`config.mk`:
```
export PLATFORM = ihp-sg13g2
export DESIGN_NAME = clause_dispatch_arbiter_flat
export DESIGN_NICKNAME = d
export VERILOG_FILES = /design/src/rtl/clause_dispatch_arbiter_if.sv /design/src/rtl/clause_dispatch_arbiter.sv /design/src/flat_wrapper.sv
export SDC_FILE = /design/constraint.sdc
export NUM_CORES = 1
export LEC_CHECK = 0
export CORE_MARGIN = 35
export CORE_UTILIZATION = 45
export DETAILED_ROUTE_END_ITERATION = 8
export DONT_BUFFER_PORTS = 1
export SYNTH_ARGS = -nofsm -noshare
export SYNTH_HDL_FRONTEND = slang
export SYNTH_SLANG_ARGS = --single-unit
```
`constraint.sdc`:
```
create_clock -name clock -period 2.4 [get_ports clock]
set_input_delay 0.48 -clock clock [delete_from_list [all_inputs] [get_ports clock]]
set_output_delay 0.48 -clock clock [all_outputs]
set_load 0.02 [all_outputs]
```
`src/rtl/clause_dispatch_arbiter_if.sv`:
```
// Buffer-to-engine dispatch bus: the buffer/driver side uses master and the arbiter uses slave.
// The optional statistics outputs exist only when ARB_STATS_EN is defined.
`ifndef NUM_ENGINE
`define NUM_ENGINE 4
`endif

interface clause_dispatch_arbiter_if #(
    parameter int NUM_ENGINE = `NUM_ENGINE,
    parameter int CNT_W      = $clog2(NUM_ENGINE) + 1,
    parameter int CLA_W      = 24
);
    typedef struct packed {
        logic [CLA_W-9:0] addr;
        logic [7:0]       len;
    } cla_t;

    logic                   start_in;
    logic [CNT_W-1:0]       clause_released_in;
    cla_t [NUM_ENGINE-1:0]  clause_in;
    logic                   empty_in;
    logic [NUM_ENGINE-1:0]  engine_ready_in;
    logic [NUM_ENGINE-1:0]  engine_conflict_in;
    logic [CNT_W-1:0]       clause_received_out;
    cla_t [NUM_ENGINE-1:0]  engine_clause_out;
    logic [NUM_ENGINE-1:0]  engine_valid_out;
    logic                   busy_out;
    logic                   done_out;
    logic                   conflict_out;
`ifdef ARB_STATS_EN
    logic [31:0]            stat_dispatched_out;
    logic [31:0]            stat_stall_out;
`endif

    modport slave (
`ifdef ARB_STATS_EN
        output stat_dispatched_out, output stat_stall_out,
`endif
        input  start_in, input clause_released_in, input clause_in, input empty_in,
        input  engine_ready_in, input engine_conflict_in,
        output clause_received_out, output engine_clause_out, output engine_valid_out,
        output busy_out, output done_out, output conflict_out
    );

    modport master (
`ifdef ARB_STATS_EN
        input  stat_dispatched_out, input stat_stall_out,
`endif
        output start_in, output clause_released_in, output clause_in, output empty_in,
        output engine_ready_in, output engine_conflict_in,
        input  clause_received_out, input engine_clause_out, input engine_valid_out,
        input  busy_out, input done_out, input conflict_out
    );
endinterface

```
`src/rtl/clause_dispatch_arbiter.sv`:
```
// Round-robin clause dispatch from the latency buffer to BCP engines; consumed count is combinational,
// engine strobes follow one cycle after the grant; not-ready engines hold back slots. Optional ARB_STATS_EN.
`ifndef NUM_ENGINE
`define NUM_ENGINE 4
`endif

module clause_dispatch_arbiter #(
    parameter int NUM_ENGINE = `NUM_ENGINE,
    parameter int CNT_W      = $clog2(NUM_ENGINE) + 1,
    parameter int CLA_W      = 24
) (
    input  logic                       clock,
    input  logic                       reset,
    clause_dispatch_arbiter_if.slave   bus
);
    localparam int PTR_W = (NUM_ENGINE > 1) ? $clog2(NUM_ENGINE) : 1;

    typedef enum logic [1:0] {S_IDLE, S_DISPATCH, S_DRAIN, S_DONE} state_t;

    state_t                             r_state;
    logic [PTR_W-1:0]                   r_rr_ptr;
    logic [NUM_ENGINE-1:0]              r_valid;
    logic [NUM_ENGINE-1:0][CLA_W-1:0]   r_cla;
    logic                               r_busy;
    logic                               r_done;
    logic                               r_conflict;

    logic [NUM_ENGINE-1:0][CLA_W-1:0]   w_slot;
    logic [CNT_W-1:0]                   w_rel;
    logic [CNT_W-1:0]                   w_cnt;
    logic [NUM_ENGINE-1:0]              w_elig;
    logic [NUM_ENGINE-1:0]              w_grant;
    logic [NUM_ENGINE-1:0][PTR_W-1:0]   w_slot_idx;
    logic [PTR_W-1:0]                   w_last;
    logic [PTR_W-1:0]                   w_next_ptr;
    logic [PTR_W:0]                     w_idx;

    assign w_slot = bus.clause_in;
    // An engine strobed last cycle still shows ready, so it is masked for one cycle.
    assign w_elig = bus.engine_ready_in & ~r_valid;
    assign w_rel  = (bus.clause_released_in > CNT_W'(NUM_ENGINE)) ? CNT_W'(NUM_ENGINE)
                                                                   : bus.clause_released_in;

    always_comb begin
        w_cnt      = '0;
        w_grant    = '0;
        w_slot_idx = '0;
        w_last     = r_rr_ptr;
        w_idx      = '0;
        if (r_state == S_DISPATCH) begin
            for (int i = 0; i < NUM_ENGINE; i++) begin
                w_idx = {1'b0, r_rr_ptr} + (PTR_W+1)'(i);
                if (w_idx >= (PTR_W+1)'(NUM_ENGINE))
                    w_idx = w_idx - (PTR_W+1)'(NUM_ENGINE);
                if (w_elig[w_idx[PTR_W-1:0]] && (w_cnt < w_rel)) begin
                    w_grant[w_idx[PTR_W-1:0]]    = 1'b1;
                    w_slot_idx[w_idx[PTR_W-1:0]] = w_cnt[PTR_W-1:0];
                    w_last                       = w_idx[PTR_W-1:0];
                    w_cnt                        = w_cnt + CNT_W'(1);
                end
            end
        end
    end

    assign w_next_ptr = (w_last == PTR_W'(NUM_ENGINE - 1)) ? '0 : w_last + PTR_W'(1);

    assign bus.clause_received_out = w_cnt;
    assign bus.engine_clause_out   = r_cla;
    assign bus.engine_valid_out    = r_valid;
    assign bus.busy_out            = r_busy;
    assign bus.done_out            = r_done;
    assign bus.conflict_out        = r_conflict;

    always_ff @(posedge clock or negedge reset) begin
        if (!reset) begin
            r_state    <= S_IDLE;
            r_rr_ptr   <= '0;
            r_valid    <= '0;
            r_cla      <= '0;
            r_busy     <= 1'b0;
            r_done     <= 1'b0;
            r_conflict <= 1'b0;
        end else begin
            r_valid <= w_grant;
            for (int e = 0; e < NUM_ENGINE; e++)
                if (w_grant[e]) r_cla[e] <= w_slot[w_slot_idx[e]];
            if (|w_grant) r_rr_ptr <= w_next_ptr;

            case (r_state)
                S_IDLE: if (bus.start_in) begin
                    r_state    <= S_DISPATCH;
                    r_busy     <= 1'b1;
                    r_conflict <= 1'b0;
                end
                S_DISPATCH: if (|bus.engine_conflict_in) begin
                    r_state    <= S_DONE;
                    r_busy     <= 1'b0;
                    r_done     <= 1'b1;
                    r_conflict <= 1'b1;
                end else if (bus.empty_in && (bus.clause_released_in == '0)) begin
                    r_state    <= S_DRAIN;
                end
                S_DRAIN: if (|bus.engine_conflict_in) begin
                    r_state    <= S_DONE;
                    r_busy     <= 1'b0;
                    r_done     <= 1'b1;
                    r_conflict <= 1'b1;
                end else if ((&bus.engine_ready_in) && (r_valid == '0)) begin
                    r_state    <= S_DONE;
                    r_busy     <= 1'b0;
                    r_done     <= 1'b1;
                end
                S_DONE: begin
                    r_state    <= S_IDLE;
                    r_done     <= 1'b0;
                end
                default: begin
                    r_state    <= S_IDLE;
                    r_busy     <= 1'b0;
                    r_done     <= 1'b0;
                end
            endcase
        end
    end

`ifdef ARB_STATS_EN
    logic [31:0] r_stat_disp;
    logic [31:0] r_stat_stall;
    logic [32:0] w_disp_sum;

    assign w_disp_sum              = {1'b0, r_stat_disp} + 33'(w_cnt);
    assign bus.stat_dispatched_out = r_stat_disp;
    assign bus.stat_stall_out      = r_stat_stall;

    always_ff @(posedge clock or negedge reset) begin
        if (!reset) begin
            r_stat_disp  <= '0;
            r_stat_stall <= '0;
        end else if ((r_state == S_IDLE) && bus.start_in) begin
            r_stat_disp  <= '0;
            r_stat_stall <= '0;
        end else if (r_state == S_DISPATCH) begin
            r_stat_disp <= w_disp_sum[32] ? '1 : w_disp_sum[31:0];
            if ((bus.clause_released_in != '0) && (w_cnt == '0) && (r_stat_stall != '1))
                r_stat_stall <= r_stat_stall + 32'd1;
        end
    end
`endif
endmodule

```
`src/flat_wrapper.sv`:
```
// flat-port wrapper written by rule: the top's interface ports become plain ports
module clause_dispatch_arbiter_flat 
#(
    parameter int NUM_ENGINE = `NUM_ENGINE,
    parameter int CNT_W      = $clog2(NUM_ENGINE) + 1,
    parameter int CLA_W      = 24
)
  (clock, reset, bus_start_in, bus_clause_released_in, bus_clause_in, bus_empty_in, bus_engine_ready_in, bus_engine_conflict_in, bus_clause_received_out, bus_engine_clause_out, bus_engine_valid_out, bus_busy_out, bus_done_out, bus_conflict_out);
  clause_dispatch_arbiter_if #(.NUM_ENGINE(NUM_ENGINE), .CNT_W(CNT_W), .CLA_W(CLA_W)) bus_i ();
  input  logic clock;
  input  logic reset;
  input wire logic [$bits(bus_i.start_in)-1:0] bus_start_in;
  input wire logic [$bits(bus_i.clause_released_in)-1:0] bus_clause_released_in;
  input wire logic [$bits(bus_i.clause_in)-1:0] bus_clause_in;
  input wire logic [$bits(bus_i.empty_in)-1:0] bus_empty_in;
  input wire logic [$bits(bus_i.engine_ready_in)-1:0] bus_engine_ready_in;
  input wire logic [$bits(bus_i.engine_conflict_in)-1:0] bus_engine_conflict_in;
  output wire logic [$bits(bus_i.clause_received_out)-1:0] bus_clause_received_out;
  output wire logic [$bits(bus_i.engine_clause_out)-1:0] bus_engine_clause_out;
  output wire logic [$bits(bus_i.engine_valid_out)-1:0] bus_engine_valid_out;
  output wire logic [$bits(bus_i.busy_out)-1:0] bus_busy_out;
  output wire logic [$bits(bus_i.done_out)-1:0] bus_done_out;
  output wire logic [$bits(bus_i.conflict_out)-1:0] bus_conflict_out;
  assign bus_i.start_in = bus_start_in;
  assign bus_i.clause_released_in = bus_clause_released_in;
  assign bus_i.clause_in = bus_clause_in;
  assign bus_i.empty_in = bus_empty_in;
  assign bus_i.engine_ready_in = bus_engine_ready_in;
  assign bus_i.engine_conflict_in = bus_engine_conflict_in;
  assign bus_clause_received_out = bus_i.clause_received_out;
  assign bus_engine_clause_out = bus_i.engine_clause_out;
  assign bus_engine_valid_out = bus_i.engine_valid_out;
  assign bus_busy_out = bus_i.busy_out;
  assign bus_done_out = bus_i.done_out;
  assign bus_conflict_out = bus_i.conflict_out;
  clause_dispatch_arbiter #(.NUM_ENGINE(NUM_ENGINE), .CNT_W(CNT_W), .CLA_W(CLA_W)) u_core (.clock(clock), .reset(reset), .bus(bus_i));
endmodule
```
# Yosys cells after proc, flatten, opt, wreduce, memory -nomap -nowiden
# Index checks and enable logic that the tools add are counted.
[word_totals] register_bits=107 latch_bits=0 ram_bits=0 romBits=0 input_bits=111 output_inout_bits=106 wordCells=168 memories=0
[op_classes] add_sub_neg=11 multipliers=0 div=0 magnitude_cmp=21 n_eq_ne=9 shifts=0 n_mux=88 n_bitwise=5 n_reduce_logical=24
[ops] cell="binary-select mux 24 bit (select 2 bit)" count=4
[ops] cell="2-to-1 mux 24 bit" count=4
[ops] cell="2-to-1 mux 8 bit" count=7
[ops] cell="2-to-1 mux 2 bit" count=22
[ops] cell="2-to-1 mux 4 bit" count=8
[ops] cell="bitwise mux 8 bit" count=3
[ops] cell="< comparator 2 x 3 -> 1 bit, second input constant" count=8
[ops] cell="2-to-1 mux 3 bit" count=8
[ops] cell="2-to-1 mux 1 bit" count=17
[ops] cell="demux 2 bit (select 2 bit)" count=3
[ops] cell="bitwise OR 4 bit" count=3
[ops] cell="logical AND 1 bit" count=10
[ops] cell="adder 3 x 1 -> 3 bit, second input constant" count=3
[ops] cell=">= comparator 3 bit, second input constant" count=3
[ops] cell="< comparator 3 bit" count=3
[ops] cell="AND reduction 3 bit" count=3
[ops] cell="binary-select mux 1 bit (select 2 bit)" count=4
[ops] cell="demux 1 bit (select 2 bit)" count=4
[ops] cell=">= comparator 2 x 1 -> 1 bit, second input constant" count=4
[ops] cell="case mux 2 bit (4 select lines)" count=1
[ops] cell="AND reduction 4 bit" count=2
[ops] cell="OR reduction 4 bit" count=2
[ops] cell="subtractor 2 x 1 -> 2 bit, second input constant" count=4
[ops] cell="adder 2 x 2 -> 3 bit, second input constant" count=2
[ops] cell="21 further kinds" count=26

# Longest topological paths before layout
# Gate-level depths: netlist (run 1).
[logic_depth] ltp_word=22 ltp_mapped=17 mapped_depth_nobuf=11

# Worst setup path after synthesis (run 1)
# OpenSTA, ideal clock, no wires.
[synth_path] path_kind="in2reg" start="in bus_engine_ready_in[1]" end="reg u_core.r_cla, in the netlist u_core.bus.engine_clause_out[0]" setup_ps=119 arrival_ps=2112 required_time_ps=2281 path_slack_ps=169 stages=15 n_path_buf=5 cell_sequence="nor2b_2 buf_8 mux2_2 a221oi_1 a21o_1 a221oi_1 buf_2 nand3_1 a21o_1 buf_4 a21o_1 buf_8 buf_16 mux2_1 a21o_1"
[synth_between] elab_chain_cells=20 word_cells_on_any_way=46 classes_between="add/sub (2); order compare (3); mux (33); bitwise (4); reduce/logical (4)"
[synth_lines] item="from (decl)" line_no="flat_wrapper.sv:16" source="input wire logic [$bits(bus_i.engine_ready_in)-1:0] bus_engine_ready_in;"
[synth_lines] item="bitwise AND 4 bit *" line_no="clause_dispatch_arbiter.sv:40" source="assign w_elig = bus.engine_ready_in & ~r_valid;"
[synth_lines] item="binary-select mux 1 bit (select 2 bit)" line_no="clause_dispatch_arbiter.sv:55" source="if (w_elig[w_idx[PTR_W-1:0]] && (w_cnt < w_rel)) begin"
[synth_lines] item="2-to-1 mux 1 bit (not written as such)" line_no="clause_dispatch_arbiter.sv:55"
[synth_lines] item="logical AND 1 bit" line_no="clause_dispatch_arbiter.sv:55"
[synth_lines] item="2-to-1 mux 1 bit" line_no="clause_dispatch_arbiter.sv:55"
[synth_lines] item="2-to-1 mux 3 bit" line_no="clause_dispatch_arbiter.sv:50" source="if (r_state == S_DISPATCH) begin"
[synth_lines] item="< comparator 3 bit" line_no="clause_dispatch_arbiter.sv:55"
[synth_lines] item="logical AND 1 bit" line_no="clause_dispatch_arbiter.sv:55"
[synth_lines] item="(+4 left out)"
[synth_lines] item="2-to-1 mux 3 bit" line_no="clause_dispatch_arbiter.sv:55"
[synth_lines] item="2-to-1 mux 3 bit" line_no="clause_dispatch_arbiter.sv:50"
[synth_lines] item="< comparator 3 bit" line_no="clause_dispatch_arbiter.sv:55"
[synth_lines] item="logical AND 1 bit" line_no="clause_dispatch_arbiter.sv:55"
[synth_lines] item="2-to-1 mux 8 bit" line_no="clause_dispatch_arbiter.sv:55"
[synth_lines] item="2-to-1 mux 8 bit" line_no="clause_dispatch_arbiter.sv:50"
[synth_lines] item="binary-select mux 24 bit (select 2 bit)" line_no="clause_dispatch_arbiter.sv:86" source="if (w_grant[e]) r_cla[e] <= w_slot[w_slot_idx[e]];"
[synth_lines] item="2-to-1 mux 24 bit (not written as such)" line_no="clause_dispatch_arbiter.sv:86"
[synth_lines] item="to (signal, indexed assignment)" line_no="clause_dispatch_arbiter.sv:86"
[synth_lines] item="to (decl)" line_no="clause_dispatch_arbiter.sv:23" source="logic [NUM_ENGINE-1:0][CLA_W-1:0] r_cla;"
# Every way passes the cells marked *; elsewhere a longest branch is shown, timed or not. The select of a mux whose other input is x is not followed.
# A chain may end at the register's enable or synchronous reset.

# Final worst setup path (run 1)
[layout_path] start="reg u_core.r_rr_ptr[1]" end="reg u_core.r_cla, in the netlist u_core.bus.engine_clause_out[6]"
[layout_between] elab_chain_cells=22 word_cells_on_any_way=90 classes_between="add/sub (9); order compare (15); mux (55); bitwise (3); reduce/logical (8)"
[layout_lines] item="from (decl)" line_no="clause_dispatch_arbiter.sv:21" source="logic [PTR_W-1:0] r_rr_ptr;"
[layout_lines] item="from (signal assigned)" line_no="clause_dispatch_arbiter.sv:87" source="if (|w_grant) r_rr_ptr <= w_next_ptr;"
[layout_lines] item=">= comparator 2 x 3 -> 1 bit / subtractor 2 x 1 -> 2 bit (equally long branches)" line_no="clause_dispatch_arbiter.sv:53, clause_dispatch_arbiter.sv:54"
[layout_lines] item="2-to-1 mux 2 bit" line_no="clause_dispatch_arbiter.sv:53" source="if (w_idx >= (PTR_W+1)'(NUM_ENGINE))"
[layout_lines] item="2-to-1 mux 2 bit" line_no="clause_dispatch_arbiter.sv:50"
[layout_lines] item="binary-select mux 1 bit (select 2 bit)" line_no="clause_dispatch_arbiter.sv:55"
[layout_lines] item="2-to-1 mux 1 bit (not written as such)" line_no="clause_dispatch_arbiter.sv:55"
[layout_lines] item="logical AND 1 bit" line_no="clause_dispatch_arbiter.sv:55"
[layout_lines] item="2-to-1 mux 1 bit" line_no="clause_dispatch_arbiter.sv:55"
[layout_lines] item="2-to-1 mux 3 bit" line_no="clause_dispatch_arbiter.sv:50"
[layout_lines] item="(+6 left out)"
[layout_lines] item="2-to-1 mux 3 bit" line_no="clause_dispatch_arbiter.sv:55"
[layout_lines] item="2-to-1 mux 3 bit" line_no="clause_dispatch_arbiter.sv:50"
[layout_lines] item="< comparator 3 bit" line_no="clause_dispatch_arbiter.sv:55"
[layout_lines] item="logical AND 1 bit" line_no="clause_dispatch_arbiter.sv:55"
[layout_lines] item="2-to-1 mux 8 bit" line_no="clause_dispatch_arbiter.sv:55"
[layout_lines] item="2-to-1 mux 8 bit" line_no="clause_dispatch_arbiter.sv:50"
[layout_lines] item="binary-select mux 24 bit (select 2 bit)" line_no="clause_dispatch_arbiter.sv:86"
[layout_lines] item="2-to-1 mux 24 bit (not written as such)" line_no="clause_dispatch_arbiter.sv:86"
# Several ways; a longest one is shown, not always the timed one. The select of a mux whose other input is x is not followed.

==> qor.yml, run 1 <==
detailed_routing:
  drt_iter0_drc: 662
  wl_um: 47500
  drcViolationCount: 0
  antenna_left: 0
  via_count: 8361
  drt_pass1_iterations: 5
  wire_per_inst_um: 43.7
  viasPerCell: 7.69
worst_setup_path:
  cp.required_ns: 2.59
  cp_max_fo: 8
  r2r_slack_ns: 0.08
  worstSetupEndpointType: "flip-flop"
  path_class: "reg2reg"
  crit_chain: "inv_4, buf_8, mux2_2, a221oi_1, a21o_1, a221oi_1, buf_1, buf_1, buf_1, buf_1, nand3_1, a21o_2, buf_1, a221oi_1, o21ai_1, a21o_1"
  cp.arrival_ns: 2.51
  cp-start-kind: "flip-flop"
  crit_path_frequent_cell: "buf_1"
  slowest_stage: "dfrbpq_2"
  max_stage_delay_ns: 0.23
floorplan:
  taps: 0
  pin_count: 217
  dieWidth_um: 250
  initial_core_util_pct: 46.8
  die_area_sq_um: 62700
  die-height_um: 250
  core_area_sq_um: 31300
  rows: 46
clocking:
  cts.sinks: 107
  clock_path_buffers: 2
  hold_buffers: 0
  clkTransAtPathRegs_ns: 0.03
  cts_tree: "built"
  worst_skew_pair.late_latency_ns: 0.32
  clock-root-buffer: "buf_8"
  numCtsBuffers: 17
  h-tree-depth: 4
sta:
  drv_slew: 0
  max_slew_margin_pct: 84.4
  drv_fanout: 1
  fin_crit_sh_pct: 96.7
  fmax_mhz: 431
  worst_clock_skew_ns: 0.0245
  setup_tns_ns: 0
  min_period_ns: 2.32
  worst_slew_pin_slew_ns: 0.392
  setup_violations: 0
  finalHoldWorstSlack_ns: 0.274
  hold_viol_final: 0
cells_and_area:
  areaGrowthSynthToFinish_pct: 10.4
  nNetsFinal: 1195
  drive_above_1_share_pct: 10.4
  antennaDiodeCount: 0
  fillCellCount: 1801
pwr:
  peakVddDrop_mv: 13.9
  powerDensity_nw_per_um2: 635
  p_leak_nw: 1040
grt:
  grt_pass1_vias: 7904
  grt_first_pass_wirelength_um: 66800
  grt.total_usage_pct: 9.72
  grt_max_degree: 108
  antenna_found_initial: 0
  grt_overflow: 0
yosys:
  synth_comb_area_leader: "compound AO/OA/AOI/OAI gates"
  synthSimpleGateAreaFrac_pct: 20.4
  synth_xor_xnor_area_share_pct: 1.09
  ys_seq_area_share_pct: 35.8
  synth_compound_area_share_pct: 22.7
  synthFlopType: "dfrbpq_1"
  syn_area_sq_um: 14600
  post_synth.cell_area_avg_sq_um: 15.0
  synth_cell_type_count: 39
  syn_nets: 1090
  syn-instance-count: 979
  synth_mux_area_share_pct: 10.9
  ys_seq_elements: 107
  yosys_warnings: 1
run_status:
  status: "finished with violations"
  violations: "max-fanout violations"
flow_run:
  drv_cap: 0
placement:
  portBuffers: 0
  hpwl_um: 37500
  gp_congestion: 0.564
worst_hold_path:
  hold_path_class: "in2reg"
[per-stage QoR]
step | util (%) | worst slack, ns | power (W) | area, sq um | cells
2_1_floorplan | - | 0.169 | 0.00726 | 14600 | 979
3_3_place_gp | 47.9 | -0.0429 | 0.00844 | 15000 | 1038
6_report | 51.6 | 0.0782 | 0.0102 | 16200 | 1087
5_1_grt | 51.6 | -0.00219 | 0.0108 | 16200 | 1087
4_1_cts | 50.5 | 0.0164 | 0.0101 | 15800 | 1066
3_5_place_dp | 47.9 | -0.128 | 0.00848 | 15000 | 1038
[layout by cell type, fill, tap and decap left out, types with 5 or more instances in the layout]
cell type and count:
and3_1 7, mux2_1 83, nor4_1 7, nor2_1 52, nor3_1 5, buf_4 19
nor2b_2 5, a21oi_1 25, buf_1 122, and2_1 37, buf_8 17, a21o_1 49
buf_2 28, dfrbpq_1 103, o21ai_1 73, xnor2_1 9, buf_16 16, nand3_1 69
a22oi_1 79, or2_1 5, nand2b_1 32, nand2_1 105, inv_1 35, a221oi_1 60
[state kept, by name (all words and copies together), names as in the netlist]
name	cells
u_core.bus.engine_clause_out	96
u_core.bus.engine_valid_out	4
u_core.r_rr_ptr	2
u_core.bus.conflict_out	1
u_core.r_state	2
u_core.bus.busy_out	1
u_core.bus.done_out	1
[cells by family after synthesis]
kind of cell / after synthesis
flip-flops: 107
XOR/XNOR: 11
AND/OR/NAND/NOR: 349
multiplexers: 86
AO/OA/AOI/OAI: 292
buffers and inverters: 134
[area by class of cell]
cell class / count / area (sq um) / share of cell area (%)
Clock inverter: 5 / 27.2 / 0.169
Timing Repair Buffer: 185 / 1790 / 11.1
Clock buffer: 17 / 749 / 4.64
Multi-Input combinational cell: 738 / 8130 / 50.3
Sequential cell: 107 / 5250 / 32.5
Inverter: 35 / 203 / 1.26
[what timing repair did]
action | CTS | global route
setup buffers | 6 | 21
setup endpoints to repair | 3 | 48
pin swaps | 2 | 6
gates cloned | 0 | 0
gates resized for setup | 5 | 38
[power by group]
group / switching, W / internal [W] / total (W)
Sequential: 0.000979 / 0.00367 / 0.00465
Clock: 0.000553 / 0.00101 / 0.00156
Combinational: 0.00217 / 0.00187 / 0.00404
[worst paths after layout]
check | endpoint | cells past startpoint | start
worst max-delay path | u_core.bus.engine_clause_out[6] | 16 | u_core.r_rr_ptr[1]
worst min-delay path | u_core.bus.engine_clause_out[72] | 2 | bus_clause_in[48]
worst max register to register | u_core.bus.engine_clause_out[6] | 16 | u_core.r_rr_ptr[1]
worst min register to register | u_core.r_state[1] | 2 | u_core.r_state[0]
max in group asynchronous | u_core.bus.engine_clause_out[77] | 0 | reset
min in group asynchronous | u_core.bus.engine_clause_out[63] | 0 | reset
[critical path: cells and delay by family (launching register included)]
family	cells	cell delay, ns
AOI/OAI and AO/OA	7	1.05
buffers and inverters	7	0.68
DFF	1	0.23
muxes	1	0.15
and+or+nand+nor	1	0.11
[synth_stat cells, types with 3 or more instances]
cell	instances	area share, %
buf_4	21	2.1
buf_2	32	2.0
mux2_1	83	10
a21oi_2	3	0.30
nand2_1	106	5.3
a21oi_1	26	1.6
or2_1	5	0.31
nor2b_1	7	0.43
nor3_1	5	0.31
and3_1	7	0.61
nor2_1	52	2.6
a221oi_1	60	6.0
nand2b_1	34	2.1
inv_2	4	0.20
xnor2_1	9	0.89
nand3_1	69	4.3
buf_1	37	1.8
buf_8	7	1.1
a21o_1	51	4.4
a22oi_1	79	5.9
dfrbpq_1	107	36
o21ai_1	73	4.5
and2_1	38	2.4
nand4_1	4	0.30
inv_1	30	1.1
nor4_1	9	0.67
or4_1	3	0.30
nor2_2	3	0.22
[metal layers]
metal	global-route usage [%]	up-vias	share of wire, %	wire (um)
Metal1	-	3854	-	-
Metal2	24.0	3997	48	22900
Metal3	15.4	500	44	20900
Metal4	0.330	10	7.7	3640
Metal5	0	-	0.16	75
(Power assumes the default switching activity.)
==> run 2, diff against run 1 <==
--- a/config.mk
+++ b/config.mk
@@ -9,6 +9,7 @@
 export CORE_UTILIZATION = 45
 export DETAILED_ROUTE_END_ITERATION = 8
 export DONT_BUFFER_PORTS = 1
+export REMOVE_ABC_BUFFERS = 1
 export SYNTH_ARGS = -nofsm -noshare
 export SYNTH_HDL_FRONTEND = slang
 export SYNTH_SLANG_ARGS = --single-unit
==> run 2 against run 1 <==
Against the previous run:
- the run still ends with max-fanout violations unresolved
- cell area grew 1.8%
- cell count grew 0.46%
- global-route usage grew 0.12 points
- die area is the same
- via count shrank 0.36%
- core utilization grew 0.93 points
- setup slack gained 0.032 ns
- non-clock buffer count grew 5
- flip-flop and latch count is the same
- critical path type is now reg2out
- critical endpoint is now bus_clause_received_out[1]
- largest cell class unchanged
==> qor.yml, run 2 (synthesis gave the netlist of run 1 again) <==
placement:
  hpwl_um: 38200
  placed_area_sq_um: 15400
  dpl.cell_count: 1051
  portBuffers: 0
  gp_congestion: 0.571
grt:
  grt_first_pass_wirelength_um: 67600
  grt_max_degree: 108
  grt.total_usage_pct: 9.84
  gr-max-usage-layer: "Metal2"
  metal3_usage_pct: 16.4
  use_metal2_pct: 23.2
  grt_overflow: 0
  antenna_found_initial: 0
  gr-usage-metal4_pct: 0.475
  grt_pass1_vias: 8036
cells_and_area:
  fin_area_sq_um: 16400
  drive_above_1_share_pct: 12.7
  final_cell_count_no_fill: 1092
  layout_common_cells: "105 x nand2_1, 105 x dfrbpq_1, 93 x buf_1"
  areaGrowthSynthToFinish_pct: 12.3
  fillCellCount: 1811
  nNetsFinal: 1200
  antennaDiodeCount: 0
  largest_reg_flops: 96
clocking:
  hold_buffers: 0
  clkTransAtPathRegs_ns: 0.03
  clock_path_buffers: 2
  worst_skew_pair.late_latency_ns: 0.30
  numCtsBuffers: 17
  cts.sinks: 107
  h-tree-depth: 4
  clock-root-buffer: "buf_8"
  cts_tree: "built"
floorplan:
  core_area_sq_um: 31300
  rows: 46
  die_area_sq_um: 62700
  dieWidth_um: 250
  die-height_um: 250
  initial_core_util_pct: 46.8
  taps: 0
  pin_count: 217
sta:
  fmax_mhz: 437
  rsz0062_at_grt: "yes"
  min_period_ns: 2.29
  worst_clock_skew_ns: 0.00542
  setup_violations: 0
  worst_slew_pin_slew_ns: 0.335
  setup_tns_ns: 0
  drv_fanout: 1
  max_slew_margin_pct: 86.6
  finalHoldWorstSlack_ns: 0.288
  hold_viol_final: 0
  drv_slew: 0
  fin_crit_sh_pct: 95.4
detailed_routing:
  viasPerCell: 7.63
  wl_um: 48100
  wl_metal2_um: 22900
  antenna_left: 0
  wire_per_inst_um: 44.0
  via_count: 8331
  drcViolationCount: 0
  drt_iter0_drc: 673
  drt_pass1_iterations: 5
  dr_wl_metal3_um: 22200
  dr_wl_metal4_um: 2860
worst_hold_path:
  hold_path_class: "in2async"
worst_setup_path:
  cp_max_fo: 8
  path_class: "reg2out"
  worstSetupEndpointType: "output pin"
  slowest_stage: "dfrbpq_2"
  critPathBufInv: 6
  cp.required_ns: 1.92
  cp-start-kind: "flip-flop"
  cp_top_family: "buffers and inverters"
  r2r.worst_path.cells: 15
  crit_chain: "buf_4, inv_2, buf_2, a21oi_1, a22oi_1, a221oi_1, buf_2, a21oi_2, buf_2, nand2_2, xor2_1, nor2_1, buf_2"
  cp.arrival_ns: 1.81
  crit_path_frequent_cell: "buf_2"
  max_stage_delay_ns: 0.23
  cp_num_cells: 13
pwr:
  p_leak_nw: 1030
  powerDensity_nw_per_um2: 636
  p_sw_w: 0.00374
  clockPowerShare_pct: 14.9
  seqPwrFrac_pct: 44.4
  p_int_w: 0.00672
  pwr-share-comb_pct: 40.7
  switching_share_pct: 35.8
  peakVddDrop_mv: 8.99
run_status:
  violations: "max-fanout violations"
  status: "finished with violations"
flow_run:
  drv_cap: 0
run 2: cell types whose count changed in the layout (fill, tap and decap cells not counted), sizes merged:
cell,previous run,this run
buf,202,207
run 2: cell type report:
| class | instances | area [sq um] | share of cell area, % |
|---|---|---|---|
| Clock buffer | 17 | 749 | 4.56 |
| Timing Repair Buffer | 190 | 2110 | 12.8 |
| Inverter | 35 | 210 | 1.28 |
| Clock inverter | 5 | 27.2 | 0.166 |
| Sequential cell | 107 | 5250 | 31.9 |
| Multi-Input combinational cell | 738 | 8100 | 49.3 |
run 2: power by group through the flow:
stage                     sequential [W]  combinational (W)  clock, W
after detailed placement         0.00471            0.00405         0
after global placement           0.00472            0.00401         0
after global routing             0.00476            0.00465   0.00165
final                            0.00464            0.00426   0.00156
after CTS                        0.00471            0.00408   0.00158
after floorplan                  0.00443            0.00246         0
run 2: stage by stage:
step           utilization, %  setup WS [ns]  total power [W]
4_1_cts                  51.8         0.0297           0.0104
5_1_grt                  52.5        -0.0258           0.0111
3_3_place_gp             49.3        -0.0860          0.00872
3_5_place_dp             49.3        -0.0928          0.00877
6_report                 52.5          0.111           0.0105
2_1_floorplan               -          -1.36          0.00689
run 2: timing repair:
| action | in CTS | in global routing |
|---|---|---|
| endpoints found under the setup margin | 3 | 16 |
| setup buffers | 1 | 18 |
| resized for setup | 5 | 12 |
| pin swaps | 1 | 7 |
run 2: per-layer routing:
| metal | vias up | part of all wire, % |
|---|---|---|
| Metal2 | 4016 | 48 |
| Metal3 | 441 | 46 |
| Metal1 | 3861 | - |
| Metal5 | - | 0.17 |
| Metal4 | 13 | 5.9 |
run 2: path summary, 6_finish.rpt:
path	to	slack, ns	start
max	bus_clause_received_out[1]	0.11	u_core.r_rr_ptr[0]
min	u_core.bus.engine_clause_out[70]	0.29	reset
max reg2reg	u_core.bus.engine_clause_out[72]	0.18	u_core.r_rr_ptr[1]
min reg2reg	u_core.bus.engine_clause_out[34]	0.37	u_core.bus.engine_clause_out[34]
max in group asynchronous	u_core.bus.engine_clause_out[81]	2.03	reset
min in group clock	u_core.bus.engine_clause_out[89]	0.29	bus_clause_in[65]
==> run 3, diff against run 2 <==
--- a/config.mk
+++ b/config.mk
@@ -5,6 +5,7 @@
 export SDC_FILE = /design/constraint.sdc
 export NUM_CORES = 1
 export LEC_CHECK = 0
+export CORE_ASPECT_RATIO = 1.25
 export CORE_MARGIN = 35
 export CORE_UTILIZATION = 45
 export DETAILED_ROUTE_END_ITERATION = 8
@@ -13,3 +14,4 @@
 export SYNTH_ARGS = -nofsm -noshare
 export SYNTH_HDL_FRONTEND = slang
 export SYNTH_SLANG_ARGS = --single-unit
+export TNS_END_PERCENT = 50
==> constraint.sdc (replaced) <==
create_clock -name clock -period 2.6 [get_ports clock]
set_input_delay 0.52 -clock clock [delete_from_list [all_inputs] [get_ports clock]]
set_output_delay 0.52 -clock clock [all_outputs]
set_load 0.02 [all_outputs]
==> run 3 against run 2 <==
Against the previous run:
- the flow still finishes with violations (max-fanout violations)
- largest power group unchanged
- combinational power decreased by 18%
- cell area decreased by 4.9%
- first-iteration DRC count decreased by 5.3%
- sequential power decreased by 6.9%
- register-to-register slack got worse by 0.07 ns
- highest routed layer unchanged
- worst hold slack improved by 0.032 ns
==> qor.yml, run 3 (synthesis gave the netlist of run 1 again) <==
clocking:
  cts.sinks: 107
  numCtsBuffers: 17
  worst_skew_pair.late_latency_ns: 0.31
  hold_buffers: 0
  clock_path_buffers: 2
  clkTransAtPathRegs_ns: 0.03
  clock-root-buffer: "buf_8"
  cts_tree: "built"
  h-tree-depth: 4
worst_setup_path:
  cp-start-kind: "flip-flop"
  path_class: "reg2reg"
  cp.required_ns: 2.78
  worstSetupEndpointType: "flip-flop"
  crit_start: "u_core.bus.engine_valid_out[1]"
  rr_startpoint: "u_core.bus.engine_valid_out[1]"
  cp.arrival_ns: 2.68
  cp_max_fo: 8
floorplan:
  die-height_um: 272
  taps: 0
  initial_core_util_pct: 46.3
  dieWidth_um: 231
  core_area_sq_um: 31600
  pin_count: 217
  rows: 52
  die_area_sq_um: 62800
sta:
  drv_slew: 0
  drv_fanout: 1
  max_slew_margin_pct: 85.2
  min_period_ns: 2.49
  worst_clock_skew_ns: 0.0108
  fmax_mhz: 401
  fin_crit_sh_pct: 96.0
  setup_violations: 0
  worst_slew_pin_slew_ns: 0.371
  hold_viol_final: 0
  setup_tns_ns: 0
detailed_routing:
  dr_wl_metal4_um: 3640
  antenna_left: 0
  wire_per_inst_um: 45.2
  drt_pass1_iterations: 4
  viasPerCell: 7.77
  wl_metal2_um: 23000
  drcViolationCount: 0
  via_count: 8195
  wl_um: 47700
  dr_wl_metal3_um: 20900
  drt_iter0_drc: 637
cells_and_area:
  final_core_util_pct: 49.5
  mostFrequentLayoutCell: "nand2_1"
  fin_area_sq_um: 15600
  areaGrowthSynthToFinish_pct: 6.87
  largest_reg_flops: 96
  nNetsFinal: 1163
  layout_common_cells: "106 x nand2_1, 105 x buf_1, 102 x dfrbpq_1"
  antennaDiodeCount: 0
  regArea_sq_um: 5250
  drive_above_1_share_pct: 8.72
  fillCellCount: 1882
  multi_input_area_sq_um: 8100
  final_cell_count_no_fill: 1055
run_status:
  status: "finished with violations"
  violations: "max-fanout violations"
worst_hold_path:
  hp-start: "bus_clause_in[71]"
  hold_path_class: "in2reg"
grt:
  grt_first_pass_wirelength_um: 66300
  grt_pass1_vias: 7667
  grt_max_degree: 108
  grt.total_usage_pct: 9.65
  grt_overflow: 0
  antenna_found_initial: 0
pwr:
  switching_share_pct: 36.4
  pwr-share-comb_pct: 37.7
  p_sw_w: 0.00337
  p_leak_nw: 1080
  powerDensity_nw_per_um2: 591
  seqPwrFrac_pct: 46.7
  clockPowerShare_pct: 15.6
  p_int_w: 0.00588
  peakVddDrop_mv: 18.3
flow_run:
  drv_cap: 0
placement:
  portBuffers: 0
  gp_congestion: 0.568
  hpwl_um: 37500
  dpl.cell_count: 1023
  placed_area_sq_um: 14700
[run 3: cell types whose count changed in the layout (fill, tap and decap cells not counted), sizes merged]
cell and change:
buf -37
[run 3: repair_timing]
action,CTS,global route
pin swaps,2,2
setup buffers,4,6
hold endpoints to repair,0,0
gates resized for setup,2,14
setup endpoints to repair,2,99
[run 3: area by class of cell]
type	count	share of cell area, %
multi-input combinational	738	51.8
sequential	107	33.6
clock inverter	5	0.174
inverter	35	1.30
clock buffer	17	4.79
timing repair buffer	153	8.41
[run 3: power by group through the flow]
stage	Combinational, W	Clock [W]	Sequential, W
5_1_grt	0.00381	0.00152	0.00443
6_report	0.00349	0.00144	0.00432
4_1_cts	0.00341	0.00146	0.00438
3_3_place_gp	0.00334	0	0.00439
3_5_place_dp	0.00340	0	0.00438
2_1_floorplan	0.00227	0	0.00409
[run 3: critical path, stage by stage (launching register included)]
cell and delay (ns):
dfrbpq_2 0.25, nand2b_2 0.15, buf_2 0.13, nor4_1 0.05, a221oi_1 0.12, nand3_1 0.18, buf_1 0.11, buf_1 0.07
buf_1 0.07, buf_1 0.06, buf_1 0.09, a21o_1 0.16, nor4_1 0.17, o21ai_1 0.13, buf_8 0.11, buf_2 0.15
mux2_1 0.15, a221oi_1 0.13, o21ai_1 0.08
[run 3: routing by layer]
metal / part of all wire, % / global-route usage [%]
Metal3: 44 / 15.0
Metal4: 7.6 / 0.597
Metal2: 48 / 24.0
Metal5: 0.30 / 0
[run 3: metrics by stage]
step,setup slack [ns],hold slack [ns],power (W)
floorplan,-1.16,0.332,0.00636
finish,0.105,0.320,0.00925
global placement,-0.147,0.364,0.00773
global route,-0.00691,0.276,0.00975
CTS,0.00163,0.296,0.00925
detailed placement,-0.121,0.365,0.00778
[run 3: final timing paths]
path,slack (ns),depth (start not counted),endpoint
max,0.11,18,u_core.bus.engine_clause_out[72]
min,0.32,2,u_core.bus.engine_clause_out[95]
max reg2reg,0.11,18,u_core.bus.engine_clause_out[72]
min reg2reg,0.36,1,u_core.r_rr_ptr[1]
max in group asynchronous,2.17,0,u_core.bus.engine_valid_out[0]
min in group asynchronous,0.33,0,u_core.bus.engine_clause_out[58]
